<file path="src/rtl/ro_pair_measure_ctrl_if.sv">
`default_nettype none
// ============================================================================
// Module      : ro_pair_measure_ctrl_if
// Description : Bundles the challenge handshake, oscillator select/enable,
//               sampled oscillator input and response handshake of the RO
//               pair measurement controller.
//               slave  : controller side (accepts challenges, drives response)
//               master : environment side (issues challenges, takes response)
// Ports       : chal_valid/chal_ready/chal_a/chal_b - challenge handshake
//               sel/ro_en/ro_in                     - oscillator bank control
//               resp_valid/resp_ready/resp_bit/
//               resp_tie/count_a/count_b            - response handshake
//               busy                                - controller not idle
// Revision    : 1.0 - initial release
// ============================================================================
interface ro_pair_measure_ctrl_if #(
    parameter int CNT_W = 16
);
    logic             chal_valid;
    logic             chal_ready;
    logic [3:0]       chal_a;
    logic [3:0]       chal_b;
    logic [3:0]       sel;
    logic             ro_en;
    logic             ro_in;
    logic             resp_valid;
    logic             resp_ready;
    logic             resp_bit;
    logic             resp_tie;
    logic [CNT_W-1:0] count_a;
    logic [CNT_W-1:0] count_b;
    logic             busy;

    modport slave (
        input  chal_valid, chal_a, chal_b, ro_in, resp_ready,
        output chal_ready, sel, ro_en, resp_valid, resp_bit, resp_tie,
               count_a, count_b, busy
    );

    modport master (
        output chal_valid, chal_a, chal_b, ro_in, resp_ready,
        input  chal_ready, sel, ro_en, resp_valid, resp_bit, resp_tie,
               count_a, count_b, busy
    );
endinterface
`default_nettype wire

</file>
<file path="src/rtl/ro_pair_measure_ctrl.sv">
`default_nettype none
// ============================================================================
// Module      : ro_pair_measure_ctrl
// Description : Ring-oscillator pair measurement controller. Accepts a
//               challenge of two 4-bit oscillator indices, selects each
//               oscillator in turn, lets it settle, counts its rising edges
//               over a fixed window and returns a one-bit response
//               (count_a > count_b) plus a tie flag and both raw counts.
// Parameters  : SETTLE - cycles held after each select change (>= 3)
//               WINDOW - count window length in clock cycles (>= 1)
//               CNT_W  - edge counter width (saturating)
// Ports       : clk    - system clock, rising edge
//               rst_n  - asynchronous active-low reset
//               bus    - ro_pair_measure_ctrl_if.slave (challenge in,
//                        oscillator select/enable out, ro_in in,
//                        response out, busy out)
// Revision    : 1.0 - initial release
// ============================================================================
module ro_pair_measure_ctrl #(
    parameter int SETTLE = 4,
    parameter int WINDOW = 1024,
    parameter int CNT_W  = 16
) (
    input  wire logic                  clk,
    input  wire logic                  rst_n,
    ro_pair_measure_ctrl_if.slave      bus
);

    // One phase counter serves both settle and count windows, so it is sized
    // for the longer of the two.
    localparam int PH_MAX = (SETTLE > WINDOW) ? SETTLE : WINDOW;
    localparam int PH_W   = $clog2(PH_MAX) + 1;

    localparam logic [PH_W-1:0]  SETTLE_LAST = PH_W'(SETTLE - 1);
    localparam logic [PH_W-1:0]  WINDOW_LAST = PH_W'(WINDOW - 1);
    localparam logic [PH_W-1:0]  PH_ONE      = PH_W'(1);
    localparam logic [CNT_W-1:0] CNT_MAX     = {CNT_W{1'b1}};
    localparam logic [CNT_W-1:0] CNT_ONE     = CNT_W'(1);

    typedef enum logic [2:0] {
        S_IDLE     = 3'd0,
        S_SETTLE_A = 3'd1,
        S_COUNT_A  = 3'd2,
        S_SETTLE_B = 3'd3,
        S_COUNT_B  = 3'd4,
        S_COMPARE  = 3'd5,
        S_DONE     = 3'd6
    } state_t;

    state_t           state_q;
    logic [PH_W-1:0]  phase_q;
    logic [CNT_W-1:0] cnt_q;
    logic [CNT_W-1:0] cnt_d;
    logic [3:0]       chal_b_q;
    logic [3:0]       sel_q;
    logic             ro_en_q;
    logic             resp_valid_q;
    logic             resp_bit_q;
    logic             resp_tie_q;
    logic [CNT_W-1:0] count_a_q;
    logic [CNT_W-1:0] count_b_q;

    // ro_in is asynchronous: two flops resolve metastability, the third holds
    // the previous synchronised level for rising-edge detection.
    logic             meta_q;
    logic             sync_q;
    logic             prev_q;
    logic             edge_w;

    assign edge_w = sync_q & ~prev_q;

    // Saturating increment: the counter sticks at all-ones instead of
    // wrapping, so an over-range oscillator still compares as "large".
    always_comb begin
        cnt_d = cnt_q;
        if (edge_w && (cnt_q != CNT_MAX)) begin
            cnt_d = cnt_q + CNT_ONE;
        end
    end

    always_ff @(posedge clk or negedge rst_n) begin
        if (!rst_n) begin
            state_q      <= S_IDLE;
            phase_q      <= '0;
            cnt_q        <= '0;
            chal_b_q     <= '0;
            sel_q        <= '0;
            ro_en_q      <= 1'b0;
            resp_valid_q <= 1'b0;
            resp_bit_q   <= 1'b0;
            resp_tie_q   <= 1'b0;
            count_a_q    <= '0;
            count_b_q    <= '0;
            meta_q       <= 1'b0;
            sync_q       <= 1'b0;
            prev_q       <= 1'b0;
        end else begin
            meta_q <= bus.ro_in;
            sync_q <= meta_q;
            prev_q <= sync_q;

            case (state_q)
                S_IDLE: begin
                    // chal_ready is high whenever idle, so valid alone accepts.
                    if (bus.chal_valid) begin
                        chal_b_q <= bus.chal_b;
                        sel_q    <= bus.chal_a;
                        ro_en_q  <= 1'b1;
                        phase_q  <= '0;
                        cnt_q    <= '0;
                        state_q  <= S_SETTLE_A;
                    end
                end

                S_SETTLE_A, S_SETTLE_B: begin
                    // Edges during settle reflect start-up and stale
                    // synchroniser contents, so they are discarded.
                    cnt_q <= '0;
                    if (phase_q == SETTLE_LAST) begin
                        phase_q <= '0;
                        state_q <= (state_q == S_SETTLE_A) ? S_COUNT_A : S_COUNT_B;
                    end else begin
                        phase_q <= phase_q + PH_ONE;
                    end
                end

                S_COUNT_A: begin
                    if (phase_q == WINDOW_LAST) begin
                        // Include an edge seen in the final window cycle.
                        count_a_q <= cnt_d;
                        cnt_q     <= '0;
                        phase_q   <= '0;
                        sel_q     <= chal_b_q;
                        state_q   <= S_SETTLE_B;
                    end else begin
                        cnt_q   <= cnt_d;
                        phase_q <= phase_q + PH_ONE;
                    end
                end

                S_COUNT_B: begin
                    if (phase_q == WINDOW_LAST) begin
                        count_b_q <= cnt_d;
                        cnt_q     <= '0;
                        phase_q   <= '0;
                        ro_en_q   <= 1'b0;
                        state_q   <= S_COMPARE;
                    end else begin
                        cnt_q   <= cnt_d;
                        phase_q <= phase_q + PH_ONE;
                    end
                end

                S_COMPARE: begin
                    resp_bit_q   <= (count_a_q > count_b_q);
                    resp_tie_q   <= (count_a_q == count_b_q);
                    resp_valid_q <= 1'b1;
                    state_q      <= S_DONE;
                end

                S_DONE: begin
                    // Response data is left in place after the handshake.
                    if (bus.resp_ready) begin
                        resp_valid_q <= 1'b0;
                        state_q      <= S_IDLE;
                    end
                end

                default: begin
                    state_q <= S_IDLE;
                end
            endcase
        end
    end

    assign bus.chal_ready = (state_q == S_IDLE);
    assign bus.busy       = (state_q != S_IDLE);
    assign bus.sel        = sel_q;
    assign bus.ro_en      = ro_en_q;
    assign bus.resp_valid = resp_valid_q;
    assign bus.resp_bit   = resp_bit_q;
    assign bus.resp_tie   = resp_tie_q;
    assign bus.count_a    = count_a_q;
    assign bus.count_b    = count_b_q;

endmodule
`default_nettype wire

</file>
<file path="src/flat_wrapper.sv">
// flat-port wrapper written by rule: the top's interface ports become plain ports
module ro_pair_measure_ctrl_flat 
#(
    parameter int SETTLE = 4,
    parameter int WINDOW = 1024,
    parameter int CNT_W  = 16
)
  (clk, rst_n, bus_chal_valid, bus_chal_a, bus_chal_b, bus_ro_in, bus_resp_ready, bus_chal_ready, bus_sel, bus_ro_en, bus_resp_valid, bus_resp_bit, bus_resp_tie, bus_count_a, bus_count_b, bus_busy);
  ro_pair_measure_ctrl_if #(.CNT_W(CNT_W)) bus_i ();
  input  wire logic clk;
  input  wire logic rst_n;
  input wire logic [$bits(bus_i.chal_valid)-1:0] bus_chal_valid;
  input wire logic [$bits(bus_i.chal_a)-1:0] bus_chal_a;
  input wire logic [$bits(bus_i.chal_b)-1:0] bus_chal_b;
  input wire logic [$bits(bus_i.ro_in)-1:0] bus_ro_in;
  input wire logic [$bits(bus_i.resp_ready)-1:0] bus_resp_ready;
  output wire logic [$bits(bus_i.chal_ready)-1:0] bus_chal_ready;
  output wire logic [$bits(bus_i.sel)-1:0] bus_sel;
  output wire logic [$bits(bus_i.ro_en)-1:0] bus_ro_en;
  output wire logic [$bits(bus_i.resp_valid)-1:0] bus_resp_valid;
  output wire logic [$bits(bus_i.resp_bit)-1:0] bus_resp_bit;
  output wire logic [$bits(bus_i.resp_tie)-1:0] bus_resp_tie;
  output wire logic [$bits(bus_i.count_a)-1:0] bus_count_a;
  output wire logic [$bits(bus_i.count_b)-1:0] bus_count_b;
  output wire logic [$bits(bus_i.busy)-1:0] bus_busy;
  assign bus_i.chal_valid = bus_chal_valid;
  assign bus_i.chal_a = bus_chal_a;
  assign bus_i.chal_b = bus_chal_b;
  assign bus_i.ro_in = bus_ro_in;
  assign bus_i.resp_ready = bus_resp_ready;
  assign bus_chal_ready = bus_i.chal_ready;
  assign bus_sel = bus_i.sel;
  assign bus_ro_en = bus_i.ro_en;
  assign bus_resp_valid = bus_i.resp_valid;
  assign bus_resp_bit = bus_i.resp_bit;
  assign bus_resp_tie = bus_i.resp_tie;
  assign bus_count_a = bus_i.count_a;
  assign bus_count_b = bus_i.count_b;
  assign bus_busy = bus_i.busy;
  ro_pair_measure_ctrl #(.SETTLE(SETTLE), .WINDOW(WINDOW), .CNT_W(CNT_W)) u_core (.clk(clk), .rst_n(rst_n), .bus(bus_i));
endmodule
</file>
<file path="config.mk">
export PLATFORM = asap7
export DESIGN_NAME = ro_pair_measure_ctrl_flat
export DESIGN_NICKNAME = d
export VERILOG_FILES = /design/src/rtl/ro_pair_measure_ctrl_if.sv /design/src/rtl/ro_pair_measure_ctrl.sv /design/src/flat_wrapper.sv
export SDC_FILE = /design/constraint.sdc
export NUM_CORES = 1
export LEC_CHECK = 0
export ABC_AREA = 1
export BUFFER_PORTS_ARGS = -buffer_cell BUFx2_ASAP7_75t_R
export CORE_MARGIN = 1
export CORE_UTILIZATION = 32
export CORNER = BC
export DETAILED_ROUTE_END_ITERATION = 12
export MAX_ROUTING_LAYER = M5
export PLACE_DENSITY = 0.58
export SYNTH_ARGS = -nofsm -noshare
export SYNTH_HDL_FRONTEND = slang
export SYNTH_SLANG_ARGS = --single-unit
</file>
<file path="constraint.sdc">
# times in ps, capacitances in fF
create_clock -name clk -period 640 [get_ports clk]
set_input_delay 0 -clock clk [delete_from_list [all_inputs] [get_ports clk]]
set_output_delay 0 -clock clk [all_outputs]
set_load 1 [all_outputs]
</file>
<file path="asap7_excerpts/config.mk">
# Excerpt of asap7/config.mk
# A value set with ?= is a default, which the design's own settings replace.
export DONT_USE_CELLS          = *x1p*_ASAP7* *xp*_ASAP7*
export DONT_USE_CELLS          += SDF* ICG*
export PLACE_DENSITY ?= 0.60
export MIN_ROUTING_LAYER       ?= M2
export MIN_CLK_ROUTING_LAYER   ?= M4
export MAX_ROUTING_LAYER       ?= M7
</file>
<file path="asap7_excerpts/tech.lef">
# Excerpt of asap7/lef/asap7_tech_1x_201209.lef
LAYER M1
  TYPE ROUTING ;
  DIRECTION VERTICAL ;
  PITCH 0.036 ;
  WIDTH 0.018 ;
END M1
LAYER M2
  TYPE ROUTING ;
  DIRECTION HORIZONTAL ;
  WIDTH 0.018 ;
  PITCH 0.045 0.036 ;
END M2
LAYER M3
  TYPE ROUTING ;
  DIRECTION VERTICAL ;
  PITCH 0.036 ;
  WIDTH 0.018 ;
END M3
LAYER M4
  TYPE ROUTING ;
  DIRECTION HORIZONTAL ;
  PITCH 0.048 ;
  WIDTH 0.024 ;
END M4
LAYER M5
  TYPE ROUTING ;
  DIRECTION VERTICAL ;
  PITCH 0.048 ;
  WIDTH 0.024 ;
END M5
LAYER M6
  TYPE ROUTING ;
  DIRECTION HORIZONTAL ;
  PITCH 0.064 ;
  WIDTH 0.032 ;
END M6
LAYER M7
  TYPE ROUTING ;
  DIRECTION VERTICAL ;
  PITCH 0.064 ;
  WIDTH 0.032 ;
  TYPE ROUTING ;
  DIRECTION VERTICAL ;
END M7
# Excerpt of asap7/lef/asap7sc7p5t_28_R_1x_220121a.lef
SITE asap7sc7p5t
  CLASS CORE ;
  SIZE 0.054 BY 0.270 ;
END asap7sc7p5t
</file>
<file path="asap7_excerpts/setRC.tcl">
# Excerpt of asap7/setRC.tcl
# kohm/um and fF/um, for estimates until the routed wires are extracted.
set_layer_rc -layer M2 -resistance 4.62311E-02 -capacitance 1.84542E-01
set_layer_rc -layer M3 -resistance 3.63251E-02 -capacitance 1.53955E-01
set_layer_rc -layer M4 -resistance 2.03083E-02 -capacitance 1.89434E-01
set_layer_rc -layer M5 -resistance 1.93005E-02 -capacitance 1.71593E-01
set_layer_rc -layer M6 -resistance 1.18619E-02 -capacitance 1.76146E-01
set_layer_rc -layer M7 -resistance 1.25311E-02 -capacitance 1.47030E-01
set_wire_rc -signal -resistance 3.23151E-02 -capacitance 1.73323E-01
set_wire_rc -clock -resistance 5.13971E-02 -capacitance 1.44549E-01
</file>
<file path="asap7_excerpts/cells.lib">
/* An excerpt, not the whole library; the values are those that the flow read. Cells: for some kinds
   of gate, the type with the most instances after synthesis. Some cells of the worst setup path
   after synthesis are included. Delay tables are given for some arcs of that path, cut to the rows
   and columns near its slews and loads. Units and nominal conditions, the same in each file, are
   given once. Everything else is left out. */
/* asap7/lib/NLDM/asap7sc7p5t_AO_RVT_FF_nldm_211120.lib.gz */
library (asap7sc7p5t_AO_RVT_FF_nldm_211120) {
  delay_model : table_lookup;
  capacitive_load_unit (1,ff);
  leakage_power_unit : "1pW";
  time_unit : "1ps";
  voltage_unit : "1V";
  nom_temperature : 0;
  nom_voltage : 0.77;
  operating_conditions (PVT_0P77V_0C) {
    process : 1;
    temperature : 0;
    voltage : 0.77;
  }
  lu_table_template (delay_template_7x7_x1) {
    variable_1 : input_net_transition;
    variable_2 : total_output_net_capacitance;
  }
  cell (AOI21x1_ASAP7_75t_R) {
    area : 0.11664;
    pin (Y) {
      direction : output;
      function : "(!A1 * !B) + (!A2 * !B)";
      timing () {
        related_pin : "A1";
        timing_sense : negative_unate;
        timing_type : combinational;
        cell_rise (delay_template_7x7_x1) {
          index_1 ("10, 20");
          index_2 ("2.88, 5.76, 11.52");
          values ( \
            "13.8955, 21.3279, 36.0135", \
            "16.1288, 23.6446, 38.3999" \
          );
        }
      }
    }
    pin (A1) {
      direction : input;
      capacitance : 1.23979;
      rise_capacitance : 1.22328;
      fall_capacitance : 1.23979;
    }
    pin (A2) {
      direction : input;
      capacitance : 1.08977;
      rise_capacitance : 1.08884;
      fall_capacitance : 1.08977;
    }
    pin (B) {
      direction : input;
      capacitance : 1.24162;
      rise_capacitance : 1.24162;
      fall_capacitance : 1.23913;
    }
  }
}
/* asap7/lib/NLDM/asap7sc7p5t_INVBUF_RVT_FF_nldm_220122.lib.gz */
library (asap7sc7p5t_INVBUF_RVT_FF_nldm_211120) {
  cell (INVx1_ASAP7_75t_R) {
    area : 0.04374;
    leakage_power () {
      value : 32.6162;
    }
    pin (Y) {
      direction : output;
      function : "!A";
    }
    pin (A) {
      direction : input;
      capacitance : 0.683716;
      rise_capacitance : 0.683678;
      fall_capacitance : 0.683716;
    }
  }
}
/* asap7/lib/NLDM/asap7sc7p5t_OA_RVT_FF_nldm_211120.lib.gz */
library (asap7sc7p5t_OA_RVT_FF_nldm_211120) {
  lu_table_template (delay_template_7x7_x1) {
    variable_1 : input_net_transition;
    variable_2 : total_output_net_capacitance;
  }
  cell (OAI21x1_ASAP7_75t_R) {
    area : 0.11664;
    pin (Y) {
      direction : output;
      function : "(!A1 * !A2) + (!B)";
      timing () {
        related_pin : "A2";
        timing_sense : negative_unate;
        timing_type : combinational;
        cell_rise (delay_template_7x7_x1) {
          index_1 ("20, 40");
          index_2 ("0.72, 1.44");
          values ( \
            "10.6223, 12.7978", \
            "13.2696, 15.9262" \
          );
        }
      }
    }
    pin (A1) {
      direction : input;
      capacitance : 1.23921;
      rise_capacitance : 1.23921;
      fall_capacitance : 1.22492;
    }
    pin (A2) {
      direction : input;
      capacitance : 1.07892;
      rise_capacitance : 1.07761;
      fall_capacitance : 1.07892;
    }
    pin (B) {
      direction : input;
      capacitance : 1.37889;
      rise_capacitance : 1.37827;
      fall_capacitance : 1.37889;
    }
  }
}
/* asap7/lib/NLDM/asap7sc7p5t_SIMPLE_RVT_FF_nldm_211120.lib.gz */
library (asap7sc7p5t_SIMPLE_RVT_FF_nldm_250407) {
  lu_table_template (delay_template_7x7) {
    variable_1 : input_net_transition;
    variable_2 : total_output_net_capacitance;
  }
  cell (NAND2x1_ASAP7_75t_R) {
    area : 0.08748;
    cell_leakage_power : 73.0228;
    leakage_power () {
      value : 73.0228;
    }
    pin (Y) {
      direction : output;
      function : "(!A) + (!B)";
      timing () {
        related_pin : "A";
        timing_sense : negative_unate;
        timing_type : combinational;
        cell_rise (delay_template_7x7) {
          index_1 ("10, 20, 40, 80");
          index_2 ("1.44, 2.88");
          values ( \
            "11.4082, 15.3268", \
            "14.6909, 18.764", \
            "19.5726, 24.8797", \
            "26.6672, 33.6571" \
          );
        }
      }
      timing () {
        related_pin : "B";
        timing_sense : negative_unate;
        timing_type : combinational;
        cell_fall (delay_template_7x7) {
          index_1 ("10, 20, 40, 80");
          index_2 ("2.88, 5.76");
          values ( \
            "11.0664, 16.9149", \
            "13.8238, 19.9753", \
            "17.3905, 25.3686", \
            "21.5665, 32.2384" \
          );
        }
      }
    }
    pin (A) {
      direction : input;
      capacitance : 1.07898;
      rise_capacitance : 1.07898;
      fall_capacitance : 1.04531;
    }
    pin (B) {
      direction : input;
      capacitance : 1.08055;
      rise_capacitance : 1.07894;
      fall_capacitance : 1.08055;
    }
  }
  cell (NOR2x2_ASAP7_75t_R) {
    area : 0.1458;
    pin (Y) {
      direction : output;
      function : "(!A * !B)";
      timing () {
        related_pin : "A";
        timing_sense : negative_unate;
        timing_type : combinational;
        cell_fall (delay_template_7x7) {
          index_1 ("20, 40, 80");
          index_2 ("2.88, 5.76");
          values ( \
            "13.02, 16.8879", \
            "16.8085, 21.8272", \
            "21.8517, 28.4557" \
          );
        }
      }
    }
    pin (A) {
      direction : input;
      capacitance : 2.10831;
      rise_capacitance : 2.03878;
      fall_capacitance : 2.10831;
    }
    pin (B) {
      direction : input;
      capacitance : 2.22658;
      rise_capacitance : 2.22658;
      fall_capacitance : 2.22236;
    }
  }
}
/* asap7/lib/NLDM/asap7sc7p5t_SEQ_RVT_FF_nldm_220123.lib */
library (asap7sc7p5t_SEQ_RVT_FF_nldm_220123) {
  lu_table_template (delay_template_7x7) {
    variable_1 : input_net_transition;
    variable_2 : total_output_net_capacitance;
  }
  cell (DFFASRHQNx1_ASAP7_75t_R) {
    area : 0.37908;
    leakage_power () {
      value : 190.671;
    }
    pin (QN) {
      direction : output;
      function : "IQN";
      timing () {
        related_pin : "CLK";
        timing_sense : non_unate;
        timing_type : rising_edge;
        cell_rise (delay_template_7x7) {
          index_1 ("5, 10");
          index_2 ("1.44, 2.88, 5.76");
          values ( \
            "40.4758, 46.3054, 55.9834", \
            "42.001, 47.8334, 57.5094" \
          );
        }
      }
    }
    pin (CLK) {
      direction : input;
      capacitance : 0.503152;
      rise_capacitance : 0.503152;
      fall_capacitance : 0.502958;
    }
    pin (D) {
      direction : input;
      capacitance : 0.623429;
      rise_capacitance : 0.623429;
      fall_capacitance : 0.620511;
    }
    pin (RESETN) {
      direction : input;
      capacitance : 0.802909;
      rise_capacitance : 0.802909;
      fall_capacitance : 0.800303;
    }
    pin (SETN) {
      direction : input;
      capacitance : 1.16446;
      rise_capacitance : 1.16211;
      fall_capacitance : 1.16446;
    }
    ff (IQN,IQNN) {
      clear : "!SETN";
      clocked_on : "CLK";
      next_state : "!D";
      preset : "!RESETN";
    }
  }
}
</file>
# Word level (Yosys, flattened, before mapping)

Index checks and enable logic that the tools add are counted.

Bits in registers: 77
Output and inout bits: 42
Input port bits: 13
Word-level logic and storage cells: 74

Order comparisons: 1
Multiplexer cells: 23
Reduce and logical (&&, ||, !) cells: 17
Add/sub/neg operators: 2
Bitwise logic cells: 2
Equal/unequal tests: 15

Operators with widths:

| operator                                                           | number |
|---|---|
| 16-bit 2-to-1 mux                                                  | 3 |
| 16-bit one-hot mux with 3 select lines                             | 1 |
| 11-bit 2-to-1 mux                                                  | 3 |
| 11-bit one-hot mux with 3 select lines                             | 1 |
| 3-bit 2-to-1 mux                                                   | 6 |
| 3-bit one-hot mux with 6 select lines                              | 1 |
| 16-bit by 1-bit adder with 16-bit output (second input constant)   | 1 |
| 16-bit == test                                                     | 1 |
| 16-bit greater-than comparator                                     | 1 |
| 16-bit != test (second input constant)                             | 1 |
| 11-bit by 1-bit adder with 11-bit output (second input constant)   | 1 |
| 11-bit by 10-bit == test with 1-bit output (second input constant) | 1 |
| 11-bit by 2-bit == test with 1-bit output (second input constant)  | 1 |
| 2-bit AND reduction                                                | 5 |
| 3-bit == test (second input constant)                              | 3 |
| 4-bit 2-to-1 mux                                                   | 2 |
| 4-bit one-hot mux with 2 select lines                              | 1 |
| 3-bit by 2-bit == test with 1-bit output (second input constant)   | 2 |
| 2-bit by 1-bit != test with 1-bit output (second input constant)   | 3 |
| 3-bit AND reduction                                                | 2 |
| 2-bit nonzero test                                                 | 3 |
| 3-bit nonzero test                                                 | 2 |
| 5-bit AND reduction                                                | 1 |
| 2-bit != test (second input constant)                              | 2 |
| 8 further kinds                                                    | 12 |

# Depth between registers and ports, before layout

Word-level depth: 6
Depth in mapped cells: 10
Mapped depth without buffers: 10

# Least setup slack after synthesis

No wires, ideal clock.

Path type: register to register
Start: reg u_core.cnt_q[0]
End: reg u_core.count_b_q[3], in the netlist u_core.bus.count_b[3]
Buffers on the path: 0
Setup slack: 424.3 ps
Required time: 624.6 ps
Stages on the path, launching flop included: 9
Clock period less this slack: 215.7 ps
Arrival time: 200.3 ps
Setup time: 15.4 ps
Cells stage by stage: DFFASRHQNx1 > NOR2x1 > NAND2x1 > NOR2x2 > AOI21x1 > NAND2x1 > OAI21x1 > NAND2x1 > OAI21x1

Longest elaborated chain between the ends: 3
Elaborated cells on any way between the ends: 4
Classes of those cells: 1 x add/sub; 1 x eq/ne; 1 x mux; 1 x reduce/logical

Ends and longest elaborated chain:

| element                                                                                          | RTL line                    | RTL |
|---|---|---|
| start, declared                                                                                  | ro_pair_measure_ctrl.sv:52  | `logic [CNT_W-1:0] cnt_q;` |
| start signal, assigned                                                                           | ro_pair_measure_ctrl.sv:136 | `cnt_q <= cnt_d;` |
| start signal, assigned                                                                           | ro_pair_measure_ctrl.sv:149 | `cnt_q <= cnt_d;` |
| parallel branches: the longest is 2 deep, another holds 16-bit by 1-bit adder with 16-bit output | --                          |  |
| 16-bit 2-to-1 mux *                                                                              | ro_pair_measure_ctrl.sv:76  | `if (edge_w && (cnt_q != CNT_MAX)) begin` |
| end signal, assigned                                                                             | ro_pair_measure_ctrl.sv:143 | `count_b_q <= cnt_d;` |
| end, declared                                                                                    | ro_pair_measure_ctrl.sv:61  | `logic [CNT_W-1:0] count_b_q;` |

Every way passes the cells marked *.
A chain may end at the register's enable or synchronous reset.

# Worst setup path in the final report

Start: reg u_core.phase_q[0]
End: reg u_core.count_b_q[10], in the netlist u_core.bus.count_b[10]

Longest elaborated chain between the ends: 2

Ends and longest elaborated chain:

| element                                    | RTL line                    | RTL |
|---|---|---|
| start, declared                            | ro_pair_measure_ctrl.sv:51  | `logic [PH_W-1:0] phase_q;` |
| start signal, assigned                     | ro_pair_measure_ctrl.sv:123 | `phase_q <= phase_q + PH_ONE;` |
| start signal, assigned                     | ro_pair_measure_ctrl.sv:137 | `phase_q <= phase_q + PH_ONE;` |
| start signal, assigned                     | ro_pair_measure_ctrl.sv:150 | `phase_q <= phase_q + PH_ONE;` |
| 11-bit by 10-bit == test with 1-bit output | ro_pair_measure_ctrl.sv:142 | `if (phase_q == WINDOW_LAST) begin` |
| 2-bit AND reduction (no line)              | --                          |  |

No other way between the ends.

# Cells and area after synthesis, for the excerpt's cell types

Instances and area:

| cell type        | number | area of all instances (um^2) |
|---|---|---|
| NAND2x1          | 90     | 7.873 |
| DFFASRHQNx1      | 77     | 29.189 |
| INVx1            | 75     | 3.280 |
| OAI21x1          | 62     | 7.232 |
| AOI21x1          | 17     | 1.983 |
| NOR2x2           | 3      | 0.437 |
| other types (23) | 166    | 17.729 |
| total            | 490    | 67.724 |

# Slew, load and delay along the worst setup path after synthesis

No wires, ideal clock.

Path type: register to register
Clock arrival at the launching flip-flop: 0.0 ps

Arc by arc:

| cell type   | timing arc | edge in and out | slew at the input (ps) | output load (fF) | arc delay (ps) |
|---|---|---|---|---|---|
| DFFASRHQNx1 | CLK to QN  | rise to rise    | 0.0                    | 3.92             | 48.3 |
| NOR2x1      | A to Y     | rise to fall    | 33.4                   | 2.74             | 19.8 |
| NAND2x1     | A to Y     | fall to rise    | 23.2                   | 2.72             | 19.3 |
| NOR2x2      | A to Y     | rise to fall    | 24.1                   | 4.70             | 16.4 |
| AOI21x1     | A1 to Y    | fall to rise    | 19.3                   | 11.41            | 38.0 |
| NAND2x1     | B to Y     | rise to fall    | 70.0                   | 3.04             | 21.1 |
| OAI21x1     | A2 to Y    | fall to rise    | 28.9                   | 1.08             | 13.0 |
| NAND2x1     | B to Y     | rise to fall    | 18.5                   | 3.24             | 14.2 |
| OAI21x1     | A2 to Y    | fall to rise    | 20.2                   | 0.62             | 10.4 |

Arrival time: 200.3 ps
Required time: 624.6 ps
Setup slack: 424.3 ps

==> qor.txt <==
first drt pass iteration count: 3
crit end category: register
outcome: complete, but fails checks
Seq/Total Area, Yosys: 43.1%
count of cell types in the netlist: 29
drt total wl: 1.29 mm
largest net degree at the start of global routing: 44
fin crit period: 275 ps
via count: 4533
Worst Hold Class: primary input to asynchronous set/reset pin
Die Height: 16.5 um
vias per inst: 5.91
ys flop type: DFFASRHQNx1
clk slew on worst S/H paths: 16 ps
fraction of registers with async set/reset: 100%
Total GRT Usage: 7.80%
Yosys reg bits: 77
max_slew headroom: 49.0%
Syn Area/Cell: 0.138 um2
critical path class: register to register
CORE AREA: 207 um2
Syn-to-layout area delta: 20.5%
commonest non-fill, non-tap cell in the layout: BUFx2
Pwr Density: 3030 nW/um2
DR WL/cell: 1.68 um
first-pass GRT wire length: 2.18 mm
crit path max fanout: 33
synthesized area: 67.7 um2
Final Skew: 2.98 ps
Syn Inst Count: 490
delay-heaviest family, CP: simple AND/OR/NAND/NOR gates
slowest cell delay on critical path: 56 ps
GRT overflow: 0
Worst-Margin Slew: 163 ps
Initial Util: 32.7%
top-area cell type share of the netlist area: 43.1%
Die ar.: 274 um2
max-slew violations: 0
Routed Antenna Nets: 0
CP startpoint kind: register
Die W: 16.5 um
routability cong.: 0.596
vias in the first global route: 4494
Port-buffer cells: 54
# Post-CTS Setup Buffers: 0
ratio of cells with drive above 1 in the final layout: 23.4%
most frequent cells in the layout: 92 x BUFx2, 90 x NAND2x1, 77 x DFFASRHQNx1, 77 x TIEHIx1, 75 x INVx1
Fill cells: 1038
number of synthesis warnings: 1
Worst IR Drop VDD: 0.000946 V
fmax: 3640 MHz
CTS Sinks: 77
Post-Layout Cell Count: 767
root buf cell: BUFx4
Worst-Skew Late Latency: 47 ps
Rows: 53
number of max-cap violations: 0
CP Data Required Time: 672 ps
Buffers & Inverters on Critical Path: 0
Placed Cells: 716
Cell Chain, Critical Path: NOR2x2, NAND3x1, NOR2x1, NAND3x1, NOR2x1, NAND2x2, NAND2x1, OAI21x1
dpl cell area: 77.1 um2
CTS H-Tree Depth: 3
RSZ-0062 raised after global routing: no
Hold WS: -9.68 ps
setup_tns: 0 ps
Num CTS Buffers: 9
Power, Total: 0.000247 W
static leakage: 41.9 nW
top cells by area, synth: DFFASRHQNx1 43%, NAND2x1 12%, OAI21x1 11%
Final Hold Viols: 10
leading area contributor after synthesis: DFFASRHQNx1
failing checks: negative hold slack
slowest stage cell on the critical path: DFFASRHQNx1
CP arrival: 306 ps
CTS max path bufs: 2
Post-layout nets: 671
Setup crit start: u_core.phase_q[0]
Final setup viols: 0
top-level I/O count: 55
hpwl dp: 997 um
post_cts resized: 0
CTS tree: built
post-route cell area: 81.6 um2
residual DRC count: 0
period utilisation layout: 42.9%
number of diodes: 0
DR iter-0 viols: 62
RR Startpoint: u_core.phase_q[0]
hold buffer count at CTS: 37
-- power by group --
group	leakage (nW)	internal, W	switching, W	total, W
Clock	1.49	0.0000704	0.0000589	0.000129
Sequential	7.84	0.000102	0.000000120	0.000102
Combinational	32.6	0.00000491	0.0000106	0.0000156
Total	41.9	0.000178	0.0000697	0.000247
-- flip-flops by register name, indices dropped and copies added (netlist names) --
name / cells
u_core.phase_q: 11
u_core.bus.resp_bit: 1
u_core.sync_q: 1
u_core.bus.count_b: 16
u_core.chal_b_q: 4
u_core.bus.sel: 4
u_core.meta_q: 1
u_core.bus.resp_valid: 1
u_core.bus.resp_tie: 1
u_core.state_q: 3
u_core.cnt_q: 16
u_core.bus.count_a: 16
u_core.prev_q: 1
u_core.bus.ro_en: 1
-- cells in the mapped netlist, types with 2 or more instances --
master,n
OAI21x1,62
DFFASRHQNx1,77
XOR2x2,4
NAND3x1,11
NAND2x1,90
AOI21x1,17
BUFx3,7
NAND2x2,3
AND3x1,23
NOR2x2,3
NOR3x1,2
INVx1,75
MAJx2,2
XNOR2x2,13
OR2x2,9
AND4x1,3
NOR2x1,36
AO21x1,20
AND2x2,8
INVx2,3
OA21x2,4
BUFx4f,3
OAI22x1,9
-- tightest hold or removal path: cells and delay by family --
family   cells  cell delay, ps
buf+inv      4              64
-- path summary, 6_finish.rpt --
| kind | end | slack, ps | cells past startpoint |
|---|---|---|---|
| max reg2reg | u_core.bus.count_b[10] | 365 | 8 |
| max in group asynchronous | u_core.bus.count_a[5] | 604 | 4 |
| min in group clk | u_core.bus.sel[0] | 4 | 6 |
| max | u_core.bus.count_b[10] | 365 | 8 |
| min reg2reg | u_core.sync_q | 31 | 1 |
| min | u_core.cnt_q[12] | -10 | 4 |
-- metrics by stage --
step / setup WS, ps / hold slack [ps] / util [%]
floorplan: 424 / -16.9 / -
global placement: 380 / 1.20 / 37.2
detailed placement: 375 / 1.19 / 37.2
CTS: 372 / 0.450 / 39.4
global route: 359 / 0.493 / 39.4
finish: 365 / -9.68 / 39.4
-- cell type report --
class,count,area (um2),share of cell area [%]
tie,77,3.37,4.13
inverter,78,3.46,4.23
tap,106,3.09,3.79
multi-input combinational,323,34.0,41.7
clock buffer,14,1.81,2.21
sequential,77,29.2,35.8
timing repair buffer,92,6.72,8.23
-- cell families (layout without fill, tap and decap cells) --
logic type                 count (synthesis)  count (layout)  share of synthesized area, %
other                                      1              77                        0.0646
buffers and inverters                     89             184                          6.63
adders and majority gates                  2               2                         0.388
DFF                                       77              77                          43.1
xor gates and xnor gates                  17              17                          4.03
AOI/OAI and AO/OA                        115             115                          19.4
and+or+nand+nor                          189             189                          26.4
-- layer usage --
layer | routed length (um) | vias up | track usage, %
M7 | 0 | - | -
M6 | 0 | 0 | -
M5 | 52 | 0 | 2.49
M4 | 55 | 46 | 1.27
M3 | 653 | 149 | 12.1
M2 | 523 | 2526 | 13.4
M1 | - | 1812 | -
(Power assumes the default switching activity.)
